$ cat src/rtl/bsr_meta_arbiter.sv
// Arbitrates one single-port metadata SRAM among two read ports and a DMA write port.
// Optional stall counters are enabled with the BSR_META_ARB_PERF_EN macro.
module bsr_meta_arbiter #(
  parameter int ADDR_W       = 10,
  parameter int DATA_W       = 32,
  parameter int RD_LAT       = 2,
  parameter int WR_BURST_MAX = 8
) (
  input  logic              clk,
  input  logic              rst_n,
  input  logic              abort,
  input  logic              rd0_ren,
  input  logic [ADDR_W-1:0] rd0_raddr,
  output logic              rd0_gnt,
  output logic              rd0_rvalid,
  output logic [DATA_W-1:0] rd0_rdata,
  input  logic              rd1_ren,
  input  logic [ADDR_W-1:0] rd1_raddr,
  output logic              rd1_gnt,
  output logic              rd1_rvalid,
  output logic [DATA_W-1:0] rd1_rdata,
  input  logic              wr_valid,
  input  logic [ADDR_W-1:0] wr_addr,
  input  logic [DATA_W-1:0] wr_data,
  output logic              wr_ready,
  output logic              sram_en,
  output logic              sram_we,
  output logic [ADDR_W-1:0] sram_addr,
  output logic [DATA_W-1:0] sram_wdata,
  input  logic [DATA_W-1:0] sram_rdata,
  output logic [31:0]       perf_stall0,
  output logic [31:0]       perf_stall1,
  output logic [31:0]       perf_wr_stall
);

  localparam int BC_W = $clog2(WR_BURST_MAX) + 1;
  localparam logic [BC_W-1:0] BC_MAX = BC_W'(WR_BURST_MAX);

  logic              any_ren;
  logic              wr_win;
  logic              rd_win;
  logic              rd_id;
  logic              rr_ptr;
  logic [BC_W-1:0]   burst_cnt;
  logic [RD_LAT-1:0] tag_v;
  logic [RD_LAT-1:0] tag_id;

  // Gating with rst_n keeps the combinational command quiet while reset is held.
  always_comb begin
    any_ren = rd0_ren | rd1_ren;
    wr_win  = 1'b0;
    rd_win  = 1'b0;
    rd_id   = 1'b0;
    if (rst_n && !abort) begin
      if (wr_valid && ((burst_cnt < BC_MAX) || !any_ren)) begin
        wr_win = 1'b1;
      end else if (any_ren) begin
        rd_win = 1'b1;
        rd_id  = (rd0_ren && rd1_ren) ? rr_ptr : rd1_ren;
      end
    end
  end

  assign rd0_gnt    = rd_win & ~rd_id;
  assign rd1_gnt    = rd_win & rd_id;
  assign wr_ready   = wr_win;
  assign sram_en    = rd_win | wr_win;
  assign sram_we    = wr_win;
  assign sram_addr  = wr_win ? wr_addr : (rd_win ? (rd_id ? rd1_raddr : rd0_raddr) : '0);
  assign sram_wdata = wr_win ? wr_data : '0;

  always_ff @(posedge clk or negedge rst_n) begin
    if (!rst_n) begin
      rr_ptr    <= 1'b0;
      burst_cnt <= '0;
    end else begin
      if (rd_win) rr_ptr <= ~rd_id;
      if (abort || rd_win || !any_ren) begin
        burst_cnt <= '0;
      end else if (wr_win && (burst_cnt < BC_MAX)) begin
        burst_cnt <= burst_cnt + 1'b1;
      end
    end
  end

  generate
    if (RD_LAT == 1) begin : g_tag1
      always_ff @(posedge clk or negedge rst_n) begin
        if (!rst_n) begin
          tag_v  <= '0;
          tag_id <= '0;
        end else begin
          tag_v[0]  <= rd_win & ~abort;
          tag_id[0] <= rd_id;
        end
      end
    end else begin : g_tagn
      always_ff @(posedge clk or negedge rst_n) begin
        if (!rst_n) begin
          tag_v  <= '0;
          tag_id <= '0;
        end else begin
          tag_v  <= abort ? '0 : {tag_v[RD_LAT-2:0], rd_win};
          tag_id <= {tag_id[RD_LAT-2:0], rd_id};
        end
      end
    end
  endgenerate

  // A read landing in the abort cycle itself is also suppressed.
  assign rd0_rvalid = tag_v[RD_LAT-1] & ~tag_id[RD_LAT-1] & ~abort;
  assign rd1_rvalid = tag_v[RD_LAT-1] & tag_id[RD_LAT-1] & ~abort;
  assign rd0_rdata  = sram_rdata;
  assign rd1_rdata  = sram_rdata;

`ifdef BSR_META_ARB_PERF_EN
  logic [31:0] stall0_q;
  logic [31:0] stall1_q;
  logic [31:0] wr_stall_q;

  always_ff @(posedge clk or negedge rst_n) begin
    if (!rst_n) begin
      stall0_q   <= '0;
      stall1_q   <= '0;
      wr_stall_q <= '0;
    end else begin
      if (rd0_ren && !rd0_gnt && (stall0_q != '1)) stall0_q <= stall0_q + 32'd1;
      if (rd1_ren && !rd1_gnt && (stall1_q != '1)) stall1_q <= stall1_q + 32'd1;
      if (wr_valid && !wr_ready && (wr_stall_q != '1)) wr_stall_q <= wr_stall_q + 32'd1;
    end
  end

  assign perf_stall0   = stall0_q;
  assign perf_stall1   = stall1_q;
  assign perf_wr_stall = wr_stall_q;
`else
  assign perf_stall0   = '0;
  assign perf_stall1   = '0;
  assign perf_wr_stall = '0;
`endif

endmodule
$ cat config.mk
export PLATFORM = asap7
export DESIGN_NAME = bsr_meta_arbiter
export DESIGN_NICKNAME = d
export VERILOG_FILES = /design/src/rtl/bsr_meta_arbiter.sv
export SDC_FILE = /design/constraint.sdc
export NUM_CORES = 1
export LEC_CHECK = 0
export BUFFER_PORTS_ARGS = -buffer_cell BUFx2_ASAP7_75t_R
export CAP_MARGIN = 20
export CELL_PAD_IN_SITES_DETAIL_PLACEMENT = 1
export CELL_PAD_IN_SITES_GLOBAL_PLACEMENT = 1
export CORE_ASPECT_RATIO = 0.5
export CORE_MARGIN = 0.75
export CORE_UTILIZATION = 20
export CORNER = BC
export CTS_CLUSTER_DIAMETER = 20
export DETAILED_ROUTE_END_ITERATION = 8
export GPL_ROUTABILITY_DRIVEN = 0
export MAX_ROUTING_LAYER = M5
export PLACE_DENSITY_LB_ADDON = 0.1
export SYNTH_ARGS = -nofsm -noshare
export SYNTH_HDL_FRONTEND = slang
export SYNTH_SLANG_ARGS = --single-unit
$ cat constraint.sdc
# times in ps, capacitances in fF
create_clock -name clk -period 440 [get_ports clk]
set_input_delay 44 -clock clk [delete_from_list [all_inputs] [get_ports clk]]
set_output_delay 44 -clock clk [all_outputs]
set_load 0.5 [all_outputs]
==> run_results.csv, run 1 <==
group,metric,value,unit
clock_tree,root_buffer,"BUFx4",
route,wl,763,um
synth,synth_area,26.03,sq um
sta,hold_violations,0,
synth,ys_seq_elements,9,
power_and_ir_drop,peakVddDrop,0.0006834,V
sta,rsz0062_at_grt,"false",
grt,grt_pass1_wl,1.065,mm
critical_path,r2r_slack,248,ps
power_and_ir_drop,p_int,62.91,uW
route,m4_length,91,um
route,remaining_drc_errors,0,
critical_path,r2r-start,"burst_cnt[3]$_DFFE_PN0P_",
route,wl_m2,238,um
route,wl_per_cell,1.946,um
clock_tree,max-clock-path-buffers,2,
critical_path,path_max_fanout,46,
status,status,"complete, no violations",
power_and_ir_drop,power_density,3439,nW/um^2
critical_path,cpMostUsedCell,"BUFx2",
grt,grt_start_max_net_pins,47,
synth,ys_async_sr_fraction,100.0,%
clock_tree,htreeDepth,1,
synth,synth_simple_gate_area_share,23.47,%
critical_path,endpoint_kind,"primary output",
grt,first_global_vias,2301,
synth,synth_fa_ha_area_share,0,%
critical_path,critPathLaunchType,"input pin",
clock_tree,path_clk_slew,10,ps
route,firstDrtPassIters,2,
cells_and_area,diodes,0,
clock_tree,cts.sinks,9,
critical_path,slowest_delay,56,ps
clock_tree,postCtsHoldBufs,0,
floorplan,initial_core_util,20.65,%
synth,yosys_warnings,1,
sta,min_period,271.5,ps
sta,tns,0,ps
route,top_layer_used,"M5",
critical_path,reg2reg_depth,4,
cells_and_area,area_growth,7.396,%
route,vias,2129,
cells_and_area,nFillCells,769,
synth,yosysMostFrequentCell,"BUFx2",
sta,slew_headroom,64.47,%
critical_path,startpoint,"rst_n",
placement,dp_hpwl,667.4,um
clock_tree,cts_tree,"built",
sta,worst_pin_slew,113.7,ps
grt,grt_use_total,6.457,%
synth,synth_compound_area_share,10.36,%
floorplan,die_h,9.566,um
synth,synth_cell_type_count,28,
sta,maxSlewViolCount,0,
floorplan,core,126.0,sq um
power_and_ir_drop,p_seq_share,22.3,%
floorplan,dieArea,168.7,sq um
floorplan,chipWidth,17.63,um
critical_path,path_class,"input pin to primary output",
power_and_ir_drop,clkPwrFrac,30.8,%
run,maxCapViolCount,0,
power_and_ir_drop,switching_power,33.21,uW
power_and_ir_drop,switching_share,34.54,%
clock_tree,ctsResizeCount,0,
synth,synthDominantCellAreaShare,46.78,%
clock_tree,cts-buffers-inserted,3,
synth,synth_xor_area_share,0.6162,%
critical_path,crit_buf_inv,2,
cells_and_area,layout.nets,435,
placement,io_buffers,116,
critical_path,critPathCapture,"sram_addr[8]",
critical_path,crit_chain,"BUFx2, AND2x4, OA211x2, AO32x1, BUFx2",
route,dr_wl_m3,280,um
critical_path,r2r_end,"burst_cnt[3]$_DFFE_PN0P_",
synth,synth_comb_area_leader,"buffers and inverters",
sta,clock_skew,1.028,ps
synth,synth.avg_cell_area,0.09132,sq um
synth,synth_top_cell_by_area,"BUFx2",
hold_path,hold_path_class,"input pin to asynchronous set/reset pin",
synth,synth_flop_cell,"DFFASRHQNx1",
synth,syn-instance-count,285,
route,drtIter0Drc,10,
critical_path,slowest_stage,"OA211x2",
critical_path,arrival,227,ps
power_and_ir_drop,finalPower,96.13,uW
sta,fmax,3684,MHz
synth,ys_seq_area_share,13.11,%
clock_tree,postCtsSetupRepairBufs,0,
floorplan,rows,29,
cells_and_area,final_layout_size_suffix_gt1_share,48.20,%
power_and_ir_drop,leakage,13.89,nW
power_and_ir_drop,combPwrFrac,46.9,%
critical_path,path_depth,5,
critical_path,critPathRequiredTime,396,ps
sta,setup_viol,0,
floorplan,io_pins,309,
sta,fin_crit_sh,61.70,%
grt,gr-total-overflow,0,
synth,ys_top_cells_by_count,"BUFx2 (167), AND2x2 (35), AND5x1 (10), AO21x1 (10), AO32x1 (10)",
clock_tree,clk_latency,35,ps
route,via_per_inst,5.431,
critical_path,crit_family,"compound AO/OA/AOI/OAI gates",
route,ant_nets,0,
synth,netlist_top_cells_area,"BUFx2 (47%), DFFASRHQNx1 (13%), AND2x2 (12%), AND5x1 (4.5%), AO32x1 (4.5%)",
## cell families (layout without fill, tap and decap cells)
group,count (synthesis),in the layout
AO/OA/AOI/OAI,25,25
flip-flops,9,9
XOR/XNOR,1,1
AND/OR/NAND/NOR,65,65
buffers and inverters,183,129
other,2,105
## sequential cells by signal (all words and copies together) (netlist names)
signal	flops
tag_id	2
burst_cnt	4
tag_v	2
rr_ptr	1
## placed cells by master, fill, tap and decap left out, drive strengths merged
master and n:
AND5 10, OR5 1, AOI211 1, AND4 1, AOI21 1, AND2 36, BUF 120, NOR2 2
AO22 1, DFFASRHQN 9, OR3 3, INV 9, NAND2 5, AO32 10, AND3 4, OR4 2
OR2 1, TIEHI 9, XOR2 1, AO21 10, OA211 2, TIELO 96
## power groups by stage
stage | clock network [mW] | logic (mW) | registers, mW
floorplan | 0 | 0.0552 | 0.0218
global placement | 0 | 0.0446 | 0.0219
detailed placement | 0 | 0.0448 | 0.0219
CTS | 0.0304 | 0.0449 | 0.0215
global route | 0.0315 | 0.0489 | 0.0215
finish | 0.0296 | 0.0451 | 0.0214
## how the worst min path moves through the flow
| stage | startpoint | endpoint | slack (ps) | cells after the start |
|---|---|---|---|---|
| 3_3_place_gp | tag_id[0]$_DFF_PN0_ | tag_id[1]$_DFF_PN0_ | 31 | 1 |
| 5_1_grt | rst_n | burst_cnt[1]$_DFFE_PN0P_ | 17 | 1 |
| 3_5_place_dp | tag_id[0]$_DFF_PN0_ | tag_id[1]$_DFF_PN0_ | 31 | 1 |
| 6_report | rst_n | burst_cnt[3]$_DFFE_PN0P_ | 16 | 1 |
| 4_1_cts | rst_n | burst_cnt[3]$_DFFE_PN0P_ | 17 | 1 |
| 2_1_floorplan | rst_n | burst_cnt[0]$_DFFE_PN0P_ | 27 | 0 |
## metal layers
metal / GRT usage, % / up-vias
M1: - / 757
M2: 8.468 / 910
M3: 8.564 / 240
M4: 1.777 / 222
M5: 6.256 / 0
M6: - / 0
M7: - / -
## through the flow
step                      cell area [sq um]  setup slack, ps  cells  hold slack (ps)  util, %
after floorplan                       30.53            245.7    388            27.10        -
after global placement                27.57            174.7    388            31.03    21.88
after detailed placement              27.57            170.0    388            31.28    21.88
after CTS                             27.95            170.0    392            17.03    22.18
after global routing                  27.95            158.8    392            17.27    22.18
final                                 27.95            168.5    392            16.18    22.18
## final cells by class
class | count | area, sq um | area share (%)
Sequential cell | 9 | 3.412 | 12.21
Tap cell | 58 | 1.691 | 6.051
Multi-Input combinational cell | 91 | 8.967 | 32.08
Tie cell | 105 | 4.593 | 16.43
Clock buffer | 4 | 0.3791 | 1.356
Inverter | 9 | 0.4520 | 1.617
Timing Repair Buffer | 116 | 8.456 | 30.26
No activity file was read; power rests on OpenSTA's default activity.
==> run 2: changes to the inputs <==
ABC_AREA = 1   (was default)
clock period = 250 ps   (was 440 ps; I/O delays follow)
==> run 2 against run 1 <==
Power increased by 87%. Utilization increased by 0.81 points. Setup slack got worse by 150 ps. Routed wire length decreased by 8.3%. Cell area increased by 10%. Largest cell class unchanged.
==> run_results.csv, run 2 <==
group,metric,value,unit
cells_and_area,regMostFlops,"burst_cnt",
grt,first_global_vias,2218,
synth,synth_compound_area_share,13.25,%
synth,syn-instance-count,294,
synth,netlist_top_cells_area,"BUFx2 (43%), DFFASRHQNx1 (12%), OAI21x1 (11%), AND2x2 (10%), NOR2x1 (5.7%)",
critical_path,path_max_fanout,17,
clock_tree,cts.sinks,9,
critical_path,reg2reg_depth,5,
power_and_ir_drop,combPwrFrac,49.3,%
synth,yosysMostFrequentCell,"BUFx2",
route,via_per_inst,4.909,
grt,grt-busiest-layer,"M2",
cells_and_area,layout_commonest_cell,"BUFx2",
sta,rsz0062_at_grt,"false",
route,drtIter0Drc,16,
critical_path,critPathLaunchType,"flop",
run,maxCapViolCount,0,
cells_and_area,nFillCells,822,
hold_path,hold_path_class,"input pin to asynchronous set/reset pin",
power_and_ir_drop,p_seq_share,20.9,%
placement,dp_hpwl,639.7,um
cells_and_area,final_layout_size_suffix_gt1_share,49.30,%
critical_path,r2r-start,"burst_cnt[3]$_DFFE_PN0P_",
critical_path,r2r_slack,91,ps
cells_and_area,reg_top3,"burst_cnt x4, tag_id x2, tag_v x2",
critical_path,startpoint,"burst_cnt[3]$_DFFE_PN0P_",
power_and_ir_drop,power_density,5817,nW/um^2
power_and_ir_drop,switching_share,37.73,%
grt,grt_pass1_wl,1.033,mm
clock_tree,path_clk_slew,11,ps
synth,synth_cell_type_count,22,
synth,synth_comb_area_leader,"buffers and inverters",
cells_and_area,instances_no_fill,419,
grt,grt_start_max_net_pins,22,
cells_and_area,diodes,0,
synth,synth_top_cell_by_area,"BUFx2",
sta,setup_viol,0,
clock_tree,htreeDepth,1,
route,wl,700,um
route,wl_per_cell,1.671,um
power_and_ir_drop,leakage,16.44,nW
synth,synth_flop_cell,"DFFASRHQNx1",
route,ant_nets,0,
synth,synth_xor_area_share,0.5829,%
sta,worst_pin_slew,45.66,ps
clock_tree,cts_tree,"built",
synth,synth_area,27.51,sq um
grt,grt_use_total,5.826,%
sta,fmax,4358,MHz
sta,fin_ws,20.55,ps
sta,clock_skew,0.6770,ps
cells_and_area,largest_register_ffs,4,
route,firstDrtPassIters,2,
synth,synth_fa_ha_area_share,0,%
sta,hold_violations,0,
floorplan,dieArea,177.1,sq um
clock_tree,cts-buffers-inserted,3,
sta,fin_crit_sh,91.78,%
power_and_ir_drop,finalPower,179.6,uW
sta,slew_headroom,85.73,%
critical_path,slowest_stage,"DFFASRHQNx1",
critical_path,slowest_delay,56,ps
clock_tree,max-clock-path-buffers,2,
floorplan,core,134.3,sq um
floorplan,die_h,9.793,um
route,remaining_drc_errors,0,
critical_path,endpoint_kind,"primary output",
clock_tree,ctsResizeCount,0,
power_and_ir_drop,clkPwrFrac,29.8,%
synth,synth.avg_cell_area,0.09358,sq um
floorplan,initial_core_util,20.49,%
grt,m3_usage,7.958,%
status,status,"complete, no violations",
sta,min_period,229.4,ps
synth,synth_simple_gate_area_share,25.49,%
sta,maxSlewViolCount,0,
clock_tree,root_buffer,"BUFx4",
clock_tree,clk_latency,35,ps
synth,synthDominantCellAreaShare,42.66,%
placement,placed_cells,411,
power_and_ir_drop,peakVddDrop,0.001477,V
synth,ys_seq_area_share,12.40,%
critical_path,crit_chain,"OAI21x1, NOR2x2, BUFx6f, AND2x2, BUFx2",
synth,yosys_warnings,1,
grt,use_m2,8.418,%
power_and_ir_drop,p_int,111.8,uW
cells_and_area,area_growth,12.24,%
grt,m4_usage,2.387,%
floorplan,chipWidth,18.09,um
synth,ys_top_cells_by_count,"BUFx2 (161), AND2x2 (32), OAI21x1 (25)",
route,vias,2057,
power_and_ir_drop,switching_power,67.76,uW
synth,ys_async_sr_fraction,100.0,%
critical_path,r2r_end,"burst_cnt[3]$_DFFE_PN0P_",
critical_path,path_class,"flop to primary output",
floorplan,rows,30,
critical_path,arrival,204,ps
placement,post-place-ws,43.31,ps
placement,io_buffers,116,
sta,tns,0,ps
grt,gr-total-overflow,0,
synth,ys_seq_elements,9,
cells_and_area,mostFrequentLayoutCells,"BUFx2 (118), TIELOx1 (96), AND2x2 (32)",
cells_and_area,layout.nets,460,
critical_path,critPathRequiredTime,225,ps
floorplan,io_pins,309,
run 2: cell count changes after synthesis, sizes merged, moves of 3 or more:
cell / delta
OR3: -3
AO21: -10
INV: +3
AO32: -10
AND2: -4
OAI21: +25
AND5: -10
NOR2: +18
NAND2: +11
BUF: -7
run 2: final cells by class:
| type | instances | area, sq um | share of cell area, % |
|---|---|---|---|
| clock buffer | 4 | 0.3791 | 1.228 |
| inverter | 12 | 0.5832 | 1.889 |
| multi-input combinational | 104 | 10.82 | 35.03 |
| sequential | 9 | 3.412 | 11.05 |
| tap | 60 | 1.750 | 5.666 |
| tie | 105 | 4.593 | 14.87 |
| timing repair buffer | 125 | 9.346 | 30.26 |
run 2: stage by stage:
| step | instance area, sq um | util [%] | hold WS [ps] |
|---|---|---|---|
| 2_1_floorplan | 32.02 | - | 8.097 |
| 3_3_place_gp | 30.17 | 22.46 | 29.18 |
| 3_5_place_dp | 30.17 | 22.46 | 29.24 |
| 4_1_cts | 30.62 | 22.80 | 3.378 |
| 5_1_grt | 30.88 | 23.00 | 2.937 |
| 6_report | 30.88 | 23.00 | 2.610 |
run 2: worst max-delay path, delay by kind of cell, from the launching register on:
family / cells / cell delay, ps
flip-flops: 1 / 56
AND/OR/NAND/NOR: 2 / 41
buffers and inverters: 2 / 36
AO/OA/AOI/OAI: 1 / 30
run 2: power groups by stage:
stage | Clock [mW] | Combinational [mW] | Sequential (mW)
2_1_floorplan | 0 | 0.0974 | 0.0381
3_3_place_gp | 0 | 0.0867 | 0.0383
3_5_place_dp | 0 | 0.0868 | 0.0383
4_1_cts | 0.0543 | 0.0873 | 0.0376
5_1_grt | 0.0561 | 0.0953 | 0.0377
6_report | 0.0535 | 0.0886 | 0.0375
run 2: how the worst max path moves through the flow:
stage                           endpoint  slack [ps]  cells after the start
after global routing        sram_addr[9]          12                      6
after floorplan            sram_wdata[0]          80                      4
after detailed placement    sram_addr[0]          43                      6
after CTS                   sram_addr[0]           4                      6
after global placement      sram_addr[9]          44                      6
final                     sram_wdata[24]          21                      5
run 2: kinds of logic after synthesis:
| family | after synthesis |
|---|---|
| buf+inv | 179 |
| simple gates | 72 |
| compound gates | 31 |
| flops | 9 |
| other cells | 2 |
| xor+xnor | 1 |
run 2: timing repair:
action,in CTS,in global routing
hold buffers,1,0
setup endpoints to repair,0,21
hold endpoints to repair,9,0
setup buffers,0,3
run 2: per-layer routing:
metal	vias up	wire [um]
M5	0	94
M1	761	-
M4	210	102
M3	242	264
M6	0	0
M7	-	0
M2	844	238
==> run 3: changes to the inputs <==
CORE_UTILIZATION = 18   (was 20)
clock period = 210 ps   (was 250 ps; I/O delays follow)
==> run 3 against run 2 <==
Utilization decreased by 2.3 points. Non-clock buffer count stayed put. Sequential share of layout area decreased by 0.11 points. Clock skew increased by 1.0 ps. Via count is 3.4% higher. Cell area increased by 1.0%. Setup slack got worse by 11 ps. Power grew 35%. Global-route usage decreased by 0.34 points. Register-to-register slack worse by 21 ps. Critical path depth rose by 1. Critical path type unchanged. First-iteration DRC count fell by 100%. Largest power group unchanged.
==> run_results.csv, run 3 (same netlist as run 2, synthesis figures left out) <==
group,metric,value,unit
clock_tree,path_clk_slew,12,ps
critical_path,slowest_delay,44,ps
clock_tree,root_buffer,"BUFx4",
floorplan,dieArea,194.4,sq um
cells_and_area,diodes,0,
power_and_ir_drop,combPwrFrac,43.8,%
route,firstDrtPassIters,1,
grt,m3_usage,7.678,%
sta,holdWs,7.916,ps
critical_path,crit_chain,"BUFx3, AOI211x1, BUFx6f, OAI21x1, OAI21x1, BUFx2",
critical_path,r2r-start,"burst_cnt[3]$_DFFE_PN0P_",
route,ant_nets,0,
sta,rsz0062_at_grt,"false",
cells_and_area,final_layout_size_suffix_gt1_share,49.30,%
critical_path,path_max_fanout,13,
power_and_ir_drop,switching_power,83.12,uW
cells_and_area,ff_latch_area,3.412,sq um
run,maxCapViolCount,0,
sta,hold_violations,0,
power_and_ir_drop,power_density,7766,nW/um^2
floorplan,core,150.7,sq um
hold_path,hold_path_class,"input pin to asynchronous set/reset pin",
sta,clock_skew,1.696,ps
clock_tree,max-clock-path-buffers,2,
power_and_ir_drop,clkPwrFrac,37.8,%
sta,worst_pin_slew,45.85,ps
power_and_ir_drop,p_seq_share,18.4,%
clock_tree,clk_latency,36,ps
floorplan,io_pins,309,
placement,dp_hpwl,630.8,um
critical_path,critPathLaunchType,"flop",
cells_and_area,layout_commonest_cell,"BUFx2",
grt,use_m2,7.171,%
cells_and_area,reg_top3,"burst_cnt x4, tag_id x2, tag_v x2",
critical_path,path_class,"flop to primary output",
grt,m4_usage,3.148,%
grt,grt-busiest-layer,"M3",
route,vias,2126,
placement,post-place-ws,27.37,ps
sta,tns,0,ps
sta,fin_ws,9.636,ps
power_and_ir_drop,peakVddDrop,0.001966,V
cells_and_area,multi_input_area,10.82,sq um
route,wl,703,um
route,remaining_drc_errors,0,
grt,gr-total-overflow,0,
critical_path,slowest_stage,"DFFASRHQNx1",
power_and_ir_drop,finalPower,242.3,uW
floorplan,initial_core_util,18.26,%
grt,first_global_vias,2231,
critical_path,arrival,179,ps
cells_and_area,area_growth,13.41,%
cells_and_area,nFillCells,862,
sta,slew_headroom,85.67,%
cells_and_area,largest_register_ffs,4,
sta,fin_crit_sh,95.41,%
route,via_per_inst,5.026,
cells_and_area,layout.nets,460,
placement,io_buffers,116,
floorplan,chipWidth,18.98,um
power_and_ir_drop,p_int,159.2,uW
route,wl_per_cell,1.662,um
clock_tree,htreeDepth,1,
status,status,"complete, no violations",
critical_path,endpoint_kind,"primary output",
power_and_ir_drop,switching_share,34.30,%
cells_and_area,regMostFlops,"burst_cnt",
clock_tree,cts-buffers-inserted,3,
sta,setup_viol,0,
critical_path,reg2reg_depth,4,
cells_and_area,fin_util,20.70,%
sta,fmax,4991,MHz
sta,min_period,200.4,ps
floorplan,rows,32,
grt,grt_use_total,5.490,%
grt,grt_start_max_net_pins,41,
critical_path,r2r_slack,70,ps
floorplan,die_h,10.24,um
route,drtIter0Drc,0,
clock_tree,cts.sinks,9,
cells_and_area,mostFrequentLayoutCells,"BUFx2 (118), TIELOx1 (96), AND2x2 (32)",
sta,maxSlewViolCount,0,
critical_path,critPathRequiredTime,189,ps
power_and_ir_drop,leakage,16.69,nW
clock_tree,cts_tree,"built",
critical_path,r2r_end,"burst_cnt[0]$_DFFE_PN0P_",
critical_path,cpMostUsedCell,"OAI21x1",
grt,grt_pass1_wl,1.053,mm
-- run 3: cell count changes in the layout (fill, tap and decap cells not counted) --
| cell | previous run | this run |
|---|---|---|
| BUFx3 | 6 | 5 |
| BUFx12 | 0 | 1 |
| BUFx6f | 2 | 1 |
| BUFx10 | 0 | 1 |
-- run 3: critical path: cells and delay by family (launching register included) --
family,cells,cell delay [ps]
compound gates,3,36
buf+inv,3,55
flops,1,44
-- run 3: worst max-delay path by stage --
stage / depth (start not counted) / startpoint / end / slack (ps)
2_1_floorplan: 4 / burst_cnt[3]$_DFFE_PN0P_ / sram_wdata[0] / 44
3_3_place_gp: 9 / abort / sram_addr[1] / 26
3_5_place_dp: 9 / abort / sram_addr[6] / 27
4_1_cts: 6 / burst_cnt[3]$_DFFE_PN0P_ / rd0_gnt / 0.7
5_1_grt: 6 / burst_cnt[3]$_DFFE_PN0P_ / sram_addr[3] / 0.3
6_report: 6 / burst_cnt[3]$_DFFE_PN0P_ / sram_addr[7] / 10
-- run 3: layout make-up --
class / instances / area share, %
repair buffers: 125 / 30.09
flip-flops and latches: 9 / 10.93
clock buffers: 4 / 1.729
well taps: 64 / 5.981
tie cells: 105 / 14.72
multi-input cells: 104 / 34.67
inverters: 12 / 1.869
-- run 3: per-layer routing --
layer	part of all wire, %	wire [um]	vias up
M2	32	222	906
M6	0	0	0
M1	-	-	761
M3	38	270	251
M7	0	0	-
M4	16	115	208
M5	13	94	0
-- run 3: timing repair --
item	in CTS	in global routing
resized for setup	0	4
hold endpoints to repair	10	0
pin swaps	1	0
setup buffers	1	0
endpoints found under the setup margin	22	11
hold buffers	2	0
-- run 3: stage by stage --
step | cells | cell area, sq um
2_1_floorplan | 397 | 32.02
3_3_place_gp | 416 | 30.31
3_5_place_dp | 416 | 30.31
4_1_cts | 423 | 31.08
5_1_grt | 423 | 31.20
6_report | 423 | 31.20
-- run 3: power groups by stage --
stage	sequential (mW)	clock, mW	combinational [mW]
2_1_floorplan	0.0454	0	0.116
3_3_place_gp	0.0459	0	0.104
3_5_place_dp	0.0456	0	0.104
4_1_cts	0.0447	0.0931	0.105
5_1_grt	0.0449	0.0949	0.114
6_report	0.0446	0.0916	0.106
